==> config.mk <==
export PLATFORM = ihp-sg13g2
export DESIGN_NAME = seq_detector_prog
export DESIGN_NICKNAME = d
export VERILOG_FILES = /design/src/rtl/seq_detector_prog.sv
export SDC_FILE = /design/constraint.sdc
export NUM_CORES = 1
export LEC_CHECK = 0
export BUFFER_PORTS_ARGS = -buffer_cell sg13g2_buf_2
export CORE_MARGIN = 20
export CORE_UTILIZATION = 40
export CTS_CLUSTER_SIZE = 4
export DETAILED_ROUTE_END_ITERATION = 10
export SETUP_SLACK_MARGIN = 0.3
export SYNTH_ARGS = -nofsm -noshare
export SYNTH_HDL_FRONTEND = slang
export SYNTH_SLANG_ARGS = --single-unit
==> constraint.sdc <==
create_clock -name clk -period 3.1 [get_ports clk]
set_clock_uncertainty 0.15 [all_clocks]
set_input_delay 0.62 -clock clk [delete_from_list [all_inputs] [get_ports clk]]
set_output_delay 0.62 -clock clk [all_outputs]
set_load 0.01 [all_outputs]
==> src/rtl/seq_detector_prog.sv <==
// Runtime-programmable serial bit-pattern detector with Mealy match output,
// selectable overlap mode, registered match copy and saturating hit counter.
module seq_detector_prog #(
    parameter int              PAT_W   = 8,
    parameter int              CNT_W   = 16,
    parameter logic [PAT_W-1:0] DEF_PAT = 8'b10110,
    parameter int              DEF_LEN = 5,
    parameter logic            DEF_OVL = 1'b0,
    localparam int             LEN_W   = $clog2(PAT_W + 1)
) (
    input  logic             clk,
    input  logic             rst,
    input  logic             cfg_load,
    input  logic [PAT_W-1:0] cfg_pattern,
    input  logic [LEN_W-1:0] cfg_len,
    input  logic             cfg_overlap,
    output logic             cfg_err,
    input  logic             in_valid,
    input  logic             in_bit,
    output logic             match,
    output logic             match_q,
    input  logic             cnt_clr,
    output logic [CNT_W-1:0] match_cnt
);

    typedef enum logic {StHunt, StArmed} state_t;

    localparam logic [LEN_W-1:0] DefLen   = LEN_W'(DEF_LEN);
    localparam state_t           DefState = (DEF_LEN == 1) ? StArmed : StHunt;
    localparam logic [CNT_W-1:0] CntMax   = '1;

    state_t             state_q, state_d;
    logic [PAT_W-1:0]   pat_q, pat_d;
    logic [LEN_W-1:0]   len_q, len_d;
    logic               ovl_q, ovl_d;
    logic [PAT_W-2:0]   hist_q, hist_d;
    logic [LEN_W-1:0]   fill_q, fill_d;
    logic               cfg_err_d;
    logic [CNT_W-1:0]   cnt_q, cnt_d;

    logic               accept;
    logic               cfg_ok;
    logic [LEN_W-1:0]   len_m1;
    logic [PAT_W-1:0]   window;
    logic [PAT_W-1:0]   mask;
    logic               hit;

    assign accept = in_valid & ~cfg_load;
    assign cfg_ok = (cfg_len != '0) && (cfg_len <= LEN_W'(PAT_W));
    assign len_m1 = len_q - LEN_W'(1);
    assign window = {hist_q, in_bit};

    // Only the low len_q bits of the window take part in the comparison.
    always_comb begin
        mask = '0;
        for (int i = 0; i < PAT_W; i++) begin
            mask[i] = (LEN_W'(i) < len_q);
        end
    end

    assign hit   = ((window ^ pat_q) & mask) == '0;
    assign match = (state_q == StArmed) & accept & hit;

    always_comb begin
        state_d   = state_q;
        pat_d     = pat_q;
        len_d     = len_q;
        ovl_d     = ovl_q;
        hist_d    = hist_q;
        fill_d    = fill_q;
        cfg_err_d = 1'b0;

        if (cfg_load) begin
            if (cfg_ok) begin
                pat_d   = cfg_pattern;
                len_d   = cfg_len;
                ovl_d   = cfg_overlap;
                hist_d  = '0;
                fill_d  = '0;
                state_d = (cfg_len == LEN_W'(1)) ? StArmed : StHunt;
            end else begin
                cfg_err_d = 1'b1;
            end
        end else if (in_valid) begin
            hist_d = window[PAT_W-2:0];
            case (state_q)
                StHunt: begin
                    fill_d  = fill_q + LEN_W'(1);
                    state_d = (fill_q + LEN_W'(1) == len_m1) ? StArmed : StHunt;
                end
                StArmed: begin
                    // Non-overlap restart: a fresh len_q bits are needed before the next hit.
                    if (match && !ovl_q) begin
                        fill_d  = '0;
                        state_d = (len_q == LEN_W'(1)) ? StArmed : StHunt;
                    end
                end
                default: state_d = StHunt;
            endcase
        end
    end

    always_comb begin
        cnt_d = cnt_q;
        if (cnt_clr) begin
            cnt_d = '0;
        end else if (match && (cnt_q != CntMax)) begin
            cnt_d = cnt_q + CNT_W'(1);
        end
    end

    always_ff @(posedge clk or posedge rst) begin
        if (rst) begin
            state_q <= DefState;
            pat_q   <= DEF_PAT;
            len_q   <= DefLen;
            ovl_q   <= DEF_OVL;
            hist_q  <= '0;
            fill_q  <= '0;
            cfg_err <= 1'b0;
            match_q <= 1'b0;
            cnt_q   <= '0;
        end else begin
            state_q <= state_d;
            pat_q   <= pat_d;
            len_q   <= len_d;
            ovl_q   <= ovl_d;
            hist_q  <= hist_d;
            fill_q  <= fill_d;
            cfg_err <= cfg_err_d;
            match_q <= match;
            cnt_q   <= cnt_d;
        end
    end

    assign match_cnt = cnt_q;

endmodule
==> results of run 1 <==
stage by stage:
stage                     instances  total power [W]  setup WS (ns)  cell area [sq um]  util (%)
after floorplan                 265          0.00102           1.01               4390         -
after global placement          307          0.00105          0.769               4710      44.1
after detailed placement        307          0.00106          0.733               4710      44.1
after CTS                       321          0.00130          0.727               4870      45.6
after global routing            321          0.00135          0.660               4870      45.6
final                           321          0.00130          0.745               4870      45.6
critical path, stage by stage:
cell and delay (ns):
sg13g2_buf_2 0.06, sg13g2_xor2_1 0.16, sg13g2_nor3_1 0.09, sg13g2_a221oi_1 0.38, sg13g2_nor2_1 0.16, sg13g2_buf_2 0.12
final cells by class:
class,count,area (sq um)
multi-input cells,190,2040
clock buffers,9,131
inverters,20,109
flip-flops and latches,43,2110
fillers,653,5810
repair buffers,54,459
clock inverters,5,27.2
registers in the layout (all words and copies together) (netlist names):
signal and cells:
cfg_err 1, fill_q 4, hist_q 7, len_q 4, match_cnt 16, match_q 1
ovl_q 1, pat_q 8, state_q 1
kinds of logic (layout without fill, tap and decap cells):
| kind of cell | after synthesis | in the layout | synth area share [%] |
|---|---|---|---|
| XOR/XNOR | 14 | 14 | 4.62 |
| AND/OR/NAND/NOR | 119 | 119 | 24.8 |
| flip-flops | 43 | 43 | 47.9 |
| multiplexers | 22 | 22 | 9.08 |
| AO/OA/AOI/OAI | 35 | 35 | 7.80 |
| buffers and inverters | 32 | 88 | 5.74 |
worst paths after layout:
kind / slack (ns) / start / to / cells past startpoint
setup / recovery: 0.75 / in_bit / match / 6
hold / removal: 0.15 / pat_q[4] / pat_q[4] / 2
setup reg to reg: 1.24 / len_q[0] / match_cnt[11] / 8
hold reg to reg: 0.15 / pat_q[4] / pat_q[4] / 2
max in group asynchronous: 1.54 / rst / cfg_err / 5
min in group asynchronous: 0.55 / rst / hist_q[3] / 2
power groups by stage:
stage / combinational (W) / clock [W] / sequential (W)
floorplan: 0.000156 / 0 / 0.000862
global placement: 0.000180 / 0 / 0.000873
detailed placement: 0.000186 / 0 / 0.000875
CTS: 0.000187 / 0.000251 / 0.000865
global route: 0.000209 / 0.000274 / 0.000870
finish: 0.000188 / 0.000245 / 0.000864
placed cells by master (no fill, tap or decap), types with 14 or more instances in the layout:
| cell type | instances |
|---|---|
| sg13g2_nand3_1 | 14 |
| sg13g2_nor2b_1 | 18 |
| sg13g2_inv_1 | 25 |
| sg13g2_buf_1 | 17 |
| sg13g2_nor3_1 | 14 |
| sg13g2_buf_2 | 37 |
| sg13g2_nor2_1 | 25 |
| sg13g2_o21ai_1 | 19 |
| sg13g2_dfrbpq_1 | 43 |
| sg13g2_mux2_1 | 22 |
layer usage:
metal	share of wire (%)	routed length, um	global-route usage [%]	up-vias
Metal1	-	-	-	1057
Metal2	57	4440	14.1	866
Metal3	42	3320	7.94	15
Metal4	1.0	80	0	0
Metal5	0	0	0	-
==> parameters.txt, run 1 <==
Parameter                              Value

Run status
  Outcome ... finished, final reports clean

Synth
  Most common cell in the synthesized netlist ... sg13g2_dfrbpq_1
  Net Count, Synth ... about 280
  Synth warn ... 1
  Portion of synthesized cell area occupied by the leading cell type ... 47.9%
  Post-Synthesis Mean Instance Area ... about 17 sq um
  Distinct cell type count of the synthesized netlist ... 29
  Post-synth top flop ... sg13g2_dfrbpq_1
  Main area contributors after synthesis ... sg13g2_dfrbpq_1 48%, sg13g2_mux2_1 9.1%, sg13g2_nor2_1 4.1%, sg13g2_o21ai_1 3.9%, sg13g2_nor2b_1 3.7%
  Most used standard cells in the synthesized netlist ... 43 x sg13g2_dfrbpq_1, 25 x sg13g2_nor2_1, 22 x sg13g2_mux2_1
  Flip-flop and latch count after synthesis ... 43
  Gate Count Post-Synth ... 265
  Sequential element share of the synthesized area ... between 40% and 50%
  Post-synthesis cell type with the largest combined area ... sg13g2_dfrbpq_1
  Post-synthesis cell area ... roughly 4400 sq um

Pwr
  Max IR drop VDD ... approximately 2.4 mV
  Leakage Power ... around 380 nW
  Combinational Power Share ... 14.5%
  Switching power summed over all nets ... about 0.00027 W
  Sequential share of power ... around 67%
  Switching part of the total power ... 21.2%
  Pwr dens ... 266 nW/um^2
  Cell internal pwr ... 0.00102 W
  Clock power frac ... 18.9%

Clocking
  Clock transition time at the flip-flop clock pins of the worst setup and hold paths ... roughly 0.040 ns
  Clock tree buffer depth ... 2
  Hold-fix buffer count after cts ... 0
  H-tree level count ... 3
  Post-CTS Setup Inserts ... 0
  Clock tree from TritonCTS ... built
  Number of sinks driven by the clock tree ... between 40 and 50
  Clock Tree Root ... sg13g2_buf_4
  Clock latency reported for the late side of the worst-skew pair ... roughly 0.24 ns
  Inserted Clock Buffers ... 9
  Cells resized by post-CTS repair ... 0

Detailed routing
  Number of design-rule violations left by the first detailed-router iteration ... about 130
  Vias ... 1938
  DRC violations left ... 0
  Drt via density ... around 6
  Antenna-violating nets left ... 0
  Average wire per standard cell ... roughly 24 um
  Final wirelength ... 7.83 mm
  Number of iterations in the first detailed-routing pass ... 4

Timing
  Timing-limited maximum frequency ... roughly 0.42 GHz
  Hold Vio Cnt, Final ... 0
  Tightest Pin Transition ... 0.406 ns
  Fin Hold WS ... approximately 0.15 ns
  Number of failing setup endpoints in the final timing report ... 0
  Setup TNS after final layout ... 0 ns
  Min cycle time layout ... 2.35 ns
  Pins over their fanout limit ... 0
  Final worst-path cycle share ... around three quarters
  Slew Limit Fails ... 0
  Unrepaired setup endpoints after global routing ... no
  Remaining max-slew budget at the tightest pin ... a little over four fifths

Final layout
  Number of antenna diodes ... 0
  Post-layout net count ... about 340
  Area added between synthesis and finish ... 10.8%
  Fraction of final layout cells with drive strength greater than 1 ... between 10% and 20%

Critical path
  Critical path type ... input pin to output port
  Peak fanout along the critical path ... 7
  Startpoint types ... input pin
  Crit. End Element ... output port
  Data required time of the worst path ... between 2 and 2.5 ns
  Data arrival time of the critical path ... between 1.5 and 2 ns

Die
  Width of the die ... roughly 140 um
  I/O pins ... 38
  Initial cell density of the core ... 41.1%
  Site row count ... 27
  Die ar. ... approximately 21000 sq um
  Vertical die dimension ... between 100 and 150 um
  Core outline area ... 10700 sq um
  Tap cell count ... 0

Hold path
  Worst hold path class ... flip-flop to flip-flop

Global routing
  Via count of the first global-routing pass ... 1977
  First-pass GRT wire length ... 12.6 mm
  Maximum number of pins on one net before global-route repair ... 9
  Total gr overflow ... 0
  Antenna violations before repair ... 0
  GRT Util Overall ... between 5 and 6%

Place
  Final estimated routing congestion in global placement ... between 0.5 and 0.6
  Detailed placer's ending HPWL ... 6.10 mm
  Number of I/O port buffers ... 37

Run
  Number of max-cap violations ... 0
(Power assumes the default switching activity.)
==> inputs of run 2 (changes only) <==
- ABC_AREA: unset -> 1
- clock period: 3.1 -> 2.2 ns (I/O delays scaled with it)
==> parameters.txt, run 2 <==
Parameter                              Value

Synth
  Distinct cell type count of the synthesized netlist ... 23
  Post-synthesis cell type with the largest combined area ... sg13g2_dfrbpq_1
  Xor and xnor area share after synthesis ... 3.89%
  Main area contributors after synthesis ... sg13g2_dfrbpq_1 51%, sg13g2_nand2_1 10%, sg13g2_o21ai_1 4.9%, sg13g2_nand3_1 4.6%, sg13g2_nor2_1 4.6%
  Share of cell area taken by muxes after synthesis ... 2.21%
  Post-synthesis cell area ... 4110 sq um
  Post-Synthesis Mean Instance Area ... 14.8 sq um
  Flip-flop and latch count after synthesis ... 43
  Post-synthesis share of cell area spent on and, or, nand and nor gates ... 28.9%
  Post-synth top flop ... sg13g2_dfrbpq_1
  Compound-gate portion of the synthesized area ... under 10%
  Most common cell in the synthesized netlist ... sg13g2_nand2_1
  Sequential element share of the synthesized area ... 51.3%
  Main combinational cell family by area after synthesis ... simple AND/OR/NAND/NOR gates
  Gate Count Post-Synth ... ~280
  Portion of synthesized cell area occupied by the leading cell type ... between 50% and 60%
  Synth warn ... 1
  Net Count, Synth ... 296
  Most used standard cells in the synthesized netlist ... 58 x sg13g2_nand2_1, 43 x sg13g2_dfrbpq_1, 34 x sg13g2_inv_1

Clocking
  Number of sinks driven by the clock tree ... 43
  H-tree level count ... 3
  Inserted Clock Buffers ... 9
  Clock tree buffer depth ... 2
  Hold-fix buffer count after cts ... 0
  Clock tree from TritonCTS ... built
  Clock transition time at the flip-flop clock pins of the worst setup and hold paths ... 0.04 ns
  Clock Tree Root ... sg13g2_buf_4
  Clock latency reported for the late side of the worst-skew pair ... ~0.23 ns

Die
  Width of the die ... 141 um
  Initial cell density of the core ... roughly two fifths
  Core outline area ... between 9000 and 10000 sq um
  Vertical die dimension ... between 100 and 150 um
  Tap cell count ... 0
  Die ar. ... ~20000 sq um
  I/O pins ... 38
  Site row count ... 26

Timing
  Setup TNS after final layout ... 0 ns
  Pins over their fanout limit ... 0
  Min cycle time layout ... 1.78 ns
  Remaining max-slew budget at the tightest pin ... about nine tenths
  Number of failing setup endpoints in the final timing report ... 0
  Slew Limit Fails ... 0
  Fin Hold WS ... approximately 0.16 ns
  Timing-limited maximum frequency ... about 0.56 GHz
  Final setup margin ... around 0.42 ns
  Hold Vio Cnt, Final ... 0
  Final worst-path cycle share ... between 80 and 90%
  Unrepaired setup endpoints after global routing ... yes
  Tightest Pin Transition ... 0.229 ns

Final layout
  Fin cells ... 360
  Highest-count cells in the layout ignoring fill and taps ... 56 x sg13g2_nand2_1, 40 x sg13g2_buf_2, 38 x sg13g2_inv_1
  Storage cell area ... between 2000 and 2500 sq um
  Multi-input gate area ... about 1800 sq um
  Leading cell type in the layout, fill and taps excluded ... sg13g2_nand2_1
  Flip-flop count of the largest register after layout ... 16
  Post-layout net count ... approximately 380
  Fraction of final layout cells with drive strength greater than 1 ... between 10% and 20%
  Fill cell total of the finished layout ... 609
  Number of antenna diodes ... 0
  Area added between synthesis and finish ... 18.5%

Place
  Worst-case setup slack after placement ... approximately 0.16 ns
  Final estimated routing congestion in global placement ... roughly 0.5
  Number of I/O port buffers ... 37
  Total instance count after detailed placement ... 326
  Detailed placer's ending HPWL ... a little under 6 mm

Critical path
  Sum of buffers and inverters on the critical path ... 1
  Dominant delay contributor by cell family on the critical path ... simple AND/OR/NAND/NOR gates
  Data arrival time of the critical path ... 1.19 ns
  Slowest library cell on the worst path ... sg13g2_dfrbpq_2
  Data required time of the worst path ... about 1.6 ns
  Peak fanout along the critical path ... 4
  Crit. End Element ... output port
  Critical path type ... flip-flop to output port
  Max stage delay on crit path ... 0.20 ns
  Setup slack of the worst register-to-register path ... around 0.43 ns
  Startpoint types ... flip-flop
  Cells along the critical path ... nor2b_2 > nand3_1 > nand2_2 > nand2_2 > o21ai_1 > nand3_1 > nor2_2 > buf_2

Pwr
  Switching part of the total power ... a little under a fifth
  Sum of internal, switching and leakage power ... approximately 0.0017 W
  Switching power summed over all nets ... 0.000312 W
  Pwr dens ... 347 nW/um^2
  Max IR drop VDD ... 3.68 mV
  Clock power frac ... slightly below 20%
  Cell internal pwr ... 0.00138 W
  Sequential share of power ... a little over two thirds
  Combinational Power Share ... 10.8%
  Leakage Power ... 332 nW

Detailed routing
  Drt via density ... 5.61
  DRC violations left ... 0
  Average wire per standard cell ... approximately 21 um
  Final wirelength ... 7.71 mm
  Number of iterations in the first detailed-routing pass ... 4
  Number of design-rule violations left by the first detailed-router iteration ... between 150 and 200
  Vias ... roughly 2000
  Antenna-violating nets left ... 0

Global routing
  Global-route track usage on Metal4 ... 0%
  Total gr overflow ... 0
  Maximum number of pins on one net before global-route repair ... 9
  Most used routing layer ... Metal2
  Metal3 capacity usage during global routing ... about 8.9%
  Antenna violations before repair ... 0
  Via count of the first global-routing pass ... ~2000
  Metal2 capacity usage during global routing ... a little over an eighth
  First-pass GRT wire length ... roughly 12 mm
  GRT Util Overall ... ~5.4%

Hold path
  Worst hold path class ... flip-flop to flip-flop

Run status
  Outcome ... finished, final reports clean

Run
  Number of max-cap violations ... 0
run 2: cell types whose count changed after synthesis, moves of 5 or more:
cell	delta
sg13g2_nand3_1	+7
sg13g2_mux2_1	-17
sg13g2_nor2b_1	-14
sg13g2_xor2_1	-7
sg13g2_nand2_1	+47
sg13g2_inv_1	+14
sg13g2_nor4_1	-6
sg13g2_and2_1	-5
run 2: cell type report:
| class | count | share of cell area (%) |
|---|---|---|
| timing repair buffer | 75 | 12.8 |
| multi-input combinational | 194 | 36.5 |
| inverter | 34 | 3.84 |
| clock inverter | 5 | 0.559 |
| clock buffer | 9 | 2.68 |
| sequential | 43 | 43.5 |
run 2: what timing repair did:
action                     4_1_cts  5_1_grt
gates resized for setup          2       10
setup buffers                   11        9
pin swaps                        8        8
setup endpoints to repair       15       21
run 2: power by group through the flow:
stage	Sequential (W)	Combinational [W]	Clock [W]
final	0.00117	0.000183	0.000332
after global routing	0.00118	0.000205	0.000370
after global placement	0.00118	0.000167	0
after CTS	0.00117	0.000173	0.000345
after detailed placement	0.00118	0.000170	0
after floorplan	0.00117	0.000123	0
run 2: cell families (layout without fill, tap and decap cells):
| group | Yosys count | count (layout) |
|---|---|---|
| and+or+nand+nor | 143 | 143 |
| DFF | 43 | 43 |
| buffers and inverters | 40 | 123 |
| AOI/OAI and AO/OA | 35 | 35 |
| xor gates and xnor gates | 11 | 11 |
| muxes | 5 | 5 |
run 2: per-layer routing:
layer / wire (um) / vias up
Metal2: 4080 / 870
Metal1: - / 1107
Metal3: 3460 / 42
Metal4: 169 / 0
Metal5: 0 / -
run 2: through the flow:
| stage | utilization [%] | instance area, sq um |
|---|---|---|
| 4_1_cts | 48.2 | 4780 |
| 3_5_place_dp | 45.8 | 4530 |
| 3_3_place_gp | 45.8 | 4530 |
| 5_1_grt | 49.1 | 4870 |
| 2_1_floorplan | - | 4110 |
| 6_report | 49.1 | 4870 |
run 2: tightest hold or removal path, stage by stage (launching register included):
cell and delay (ns):
sg13g2_dfrbpq_1 0.19, sg13g2_nand2_1 0.05, sg13g2_o21ai_1 0.04
run 2: worst paths after layout:
check | startpoint | endpoint | cells past startpoint
worst max register to register | match_cnt[1] | match_cnt[0] | 14
max in group asynchronous | rst | match_cnt[9] | 4
worst min-delay path | pat_q[2] | pat_q[2] | 2
worst max-delay path | len_q[2] | match | 8
min in group asynchronous | rst | ovl_q | 2
worst min register to register | pat_q[2] | pat_q[2] | 2
==> inputs of run 3 (changes only) <==
- clock period: 2.2 -> 1.5 ns (I/O delays scaled with it)
==> parameters.txt, run 3 (synthesis gave the netlist of run 2 again) <==
Parameter                              Value

Run status
  Failing checks ... setup timing
  Outcome ... finished, violations left

Timing
  Tightest Pin Transition ... ~0.23 ns
  Slew Limit Fails ... 0
  Fin Hold WS ... about 0.056 ns
  Hold Vio Cnt, Final ... 0
  Setup TNS after final layout ... -2.51 ns
  Min cycle time layout ... roughly 1.7 ns
  Final setup margin ... -0.196 ns
  Pins over their fanout limit ... 0
  Timing-limited maximum frequency ... a little under 0.6 GHz
  Remaining max-slew budget at the tightest pin ... between 90% and 100%
  Unrepaired setup endpoints after global routing ... yes
  Number of failing setup endpoints in the final timing report ... 17
  Final worst-path cycle share ... 113%

Critical path
  Dominant delay contributor by cell family on the critical path ... simple AND/OR/NAND/NOR gates
  Slowest library cell on the worst path ... sg13g2_dfrbpq_2
  Most prevalent standard cell on the critical path ... sg13g2_nor3_2
  Peak fanout along the critical path ... 5
  Max stage delay on crit path ... 0.20 ns
  Crit. End Element ... flip-flop
  Cells along the critical path ... nand2_2 > nor3_2 > nand4_1 > nor3_2 > nand4_1 > nor3_2 > nand3_1 > nand2_2 > buf_2 > nand3_1 > nand2_1
  Critical path type ... flip-flop to flip-flop
  Sum of buffers and inverters on the critical path ... 1
  Data required time of the worst path ... about 1.5 ns
  Data arrival time of the critical path ... 1.66 ns
  Startpoint types ... flip-flop

Die
  Site row count ... 26
  I/O pins ... 38
  Width of the die ... ~140 um
  Die ar. ... about 20000 sq um
  Tap cell count ... 0
  Core outline area ... about 9900 sq um
  Vertical die dimension ... approximately 140 um
  Initial cell density of the core ... between 40% and 50%

Clocking
  Clock latency reported for the late side of the worst-skew pair ... between 0.2 and 0.25 ns
  Clock tree from TritonCTS ... built
  H-tree level count ... 3
  Hold-fix buffer count after cts ... 0
  Clock Tree Root ... sg13g2_buf_4
  Number of sinks driven by the clock tree ... 43
  Clock transition time at the flip-flop clock pins of the worst setup and hold paths ... roughly 0.050 ns
  Inserted Clock Buffers ... 9
  Clock tree buffer depth ... 2

Detailed routing
  Number of iterations in the first detailed-routing pass ... 4
  Number of design-rule violations left by the first detailed-router iteration ... approximately 120
  Vias ... about 2200
  Drt via density ... roughly 5.5
  DRC violations left ... 0
  Average wire per standard cell ... about 22 um
  Antenna-violating nets left ... 0
  Final wirelength ... 8.54 mm

Place
  Detailed placer's ending HPWL ... 6.28 mm
  Cell Area, Placed ... 4820 sq um
  Number of I/O port buffers ... 37
  Total instance count after detailed placement ... around 360
  Final estimated routing congestion in global placement ... roughly 0.51

Final layout
  Final cell utilization of the core ... between 50 and 60%
  Fin cells ... 390
  Post-layout net count ... just over 400
  Area added between synthesis and finish ... 28.9%
  Flip-flop count of the largest register after layout ... 16
  Leading cell type in the layout, fill and taps excluded ... sg13g2_buf_2
  Fraction of final layout cells with drive strength greater than 1 ... roughly a quarter
  Area of all placed cells without fillers ... roughly 5300 sq um
  Highest-count cells in the layout ignoring fill and taps ... 49 x sg13g2_buf_2, 47 x sg13g2_nand2_1, 46 x sg13g2_buf_1
  Number of antenna diodes ... 0

Global routing
  Total gr overflow ... 0
  Via count of the first global-routing pass ... 2153
  GRT Util Overall ... between 5 and 6%
  First-pass GRT wire length ... 13.4 mm
  Antenna violations before repair ... 0
  Maximum number of pins on one net before global-route repair ... 9

Hold path
  Worst hold path class ... input pin to flip-flop

Pwr
  Max IR drop VDD ... 13.2 mV
  Leakage Power ... approximately 320 nW
  Pwr dens ... 482 nW/um^2

Run
  Number of max-cap violations ... 0
run 3: cell count changes in the layout (fill, tap and decap cells not counted), moves of 4 or more:
| cell | delta |
|---|---|
| sg13g2_buf_1 | +12 |
| sg13g2_buf_2 | +9 |
| sg13g2_nand2_1 | -9 |
| sg13g2_nand2_2 | +9 |
| sg13g2_buf_8 | +7 |
| sg13g2_inv_1 | -4 |
| sg13g2_inv_2 | +4 |
run 3: repair_timing:
action / CTS / global route
setup buffers: 14 / 4
resized for setup: 15 / 18
setup endpoints to repair: 23 / 24
pin swaps: 5 / 5
run 3: final cells by class:
cell class	count	area, sq um
Sequential cell	43	2120
Clock inverter	5	27.2
Inverter	34	194
Timing Repair Buffer	103	973
Clock buffer	11	145
Fill cell	572	4610
Multi-Input combinational cell	194	1840
run 3: report_power, final:
part	total, W	internal, W	switching (W)
clock network	0.000523	0.000246	0.000277
registers	0.00171	0.00167	0.0000468
logic	0.000315	0.000149	0.000166
total	0.00255	0.00206	0.000490
run 3: worst reg2reg max path, delay by kind of cell (launching register included):
| kind | cells | stage delay (ns) |
|---|---|---|
| AND/OR/NAND/NOR | 10 | 1.09 |
| flip-flops | 1 | 0.20 |
| buffers and inverters | 1 | 0.13 |
run 3: routing by layer:
metal | GRT usage, % | part of all wire (%) | routed length (um)
Metal2 | 14.9 | 54 | 4630
Metal3 | 9.69 | 44 | 3770
Metal4 | 0 | 1.5 | 131
Metal5 | 0 | 0 | 0
run 3: final timing paths:
| kind | slack [ns] | depth (start not counted) | to | start |
|---|---|---|---|---|
| max in group asynchronous | 0.67 | 4 | hist_q[1] | rst |
| setup / recovery | -0.20 | 11 | match_cnt[8] | match_cnt[1] |
| hold / removal | 0.06 | 2 | pat_q[2] | cfg_pattern[2] |
| setup reg to reg | -0.20 | 11 | match_cnt[8] | match_cnt[1] |
| hold reg to reg | 0.15 | 2 | pat_q[1] | pat_q[1] |
| min in group asynchronous | 0.16 | 2 | match_cnt[5] | rst |
run 3: through the flow:
stage	total power [W]	worst slack [ns]
2_1_floorplan	0.00191	-0.237
3_3_place_gp	0.00201	-0.0153
3_5_place_dp	0.00202	-0.117
4_1_cts	0.00256	-0.123
5_1_grt	0.00265	-0.321
6_report	0.00255	-0.196
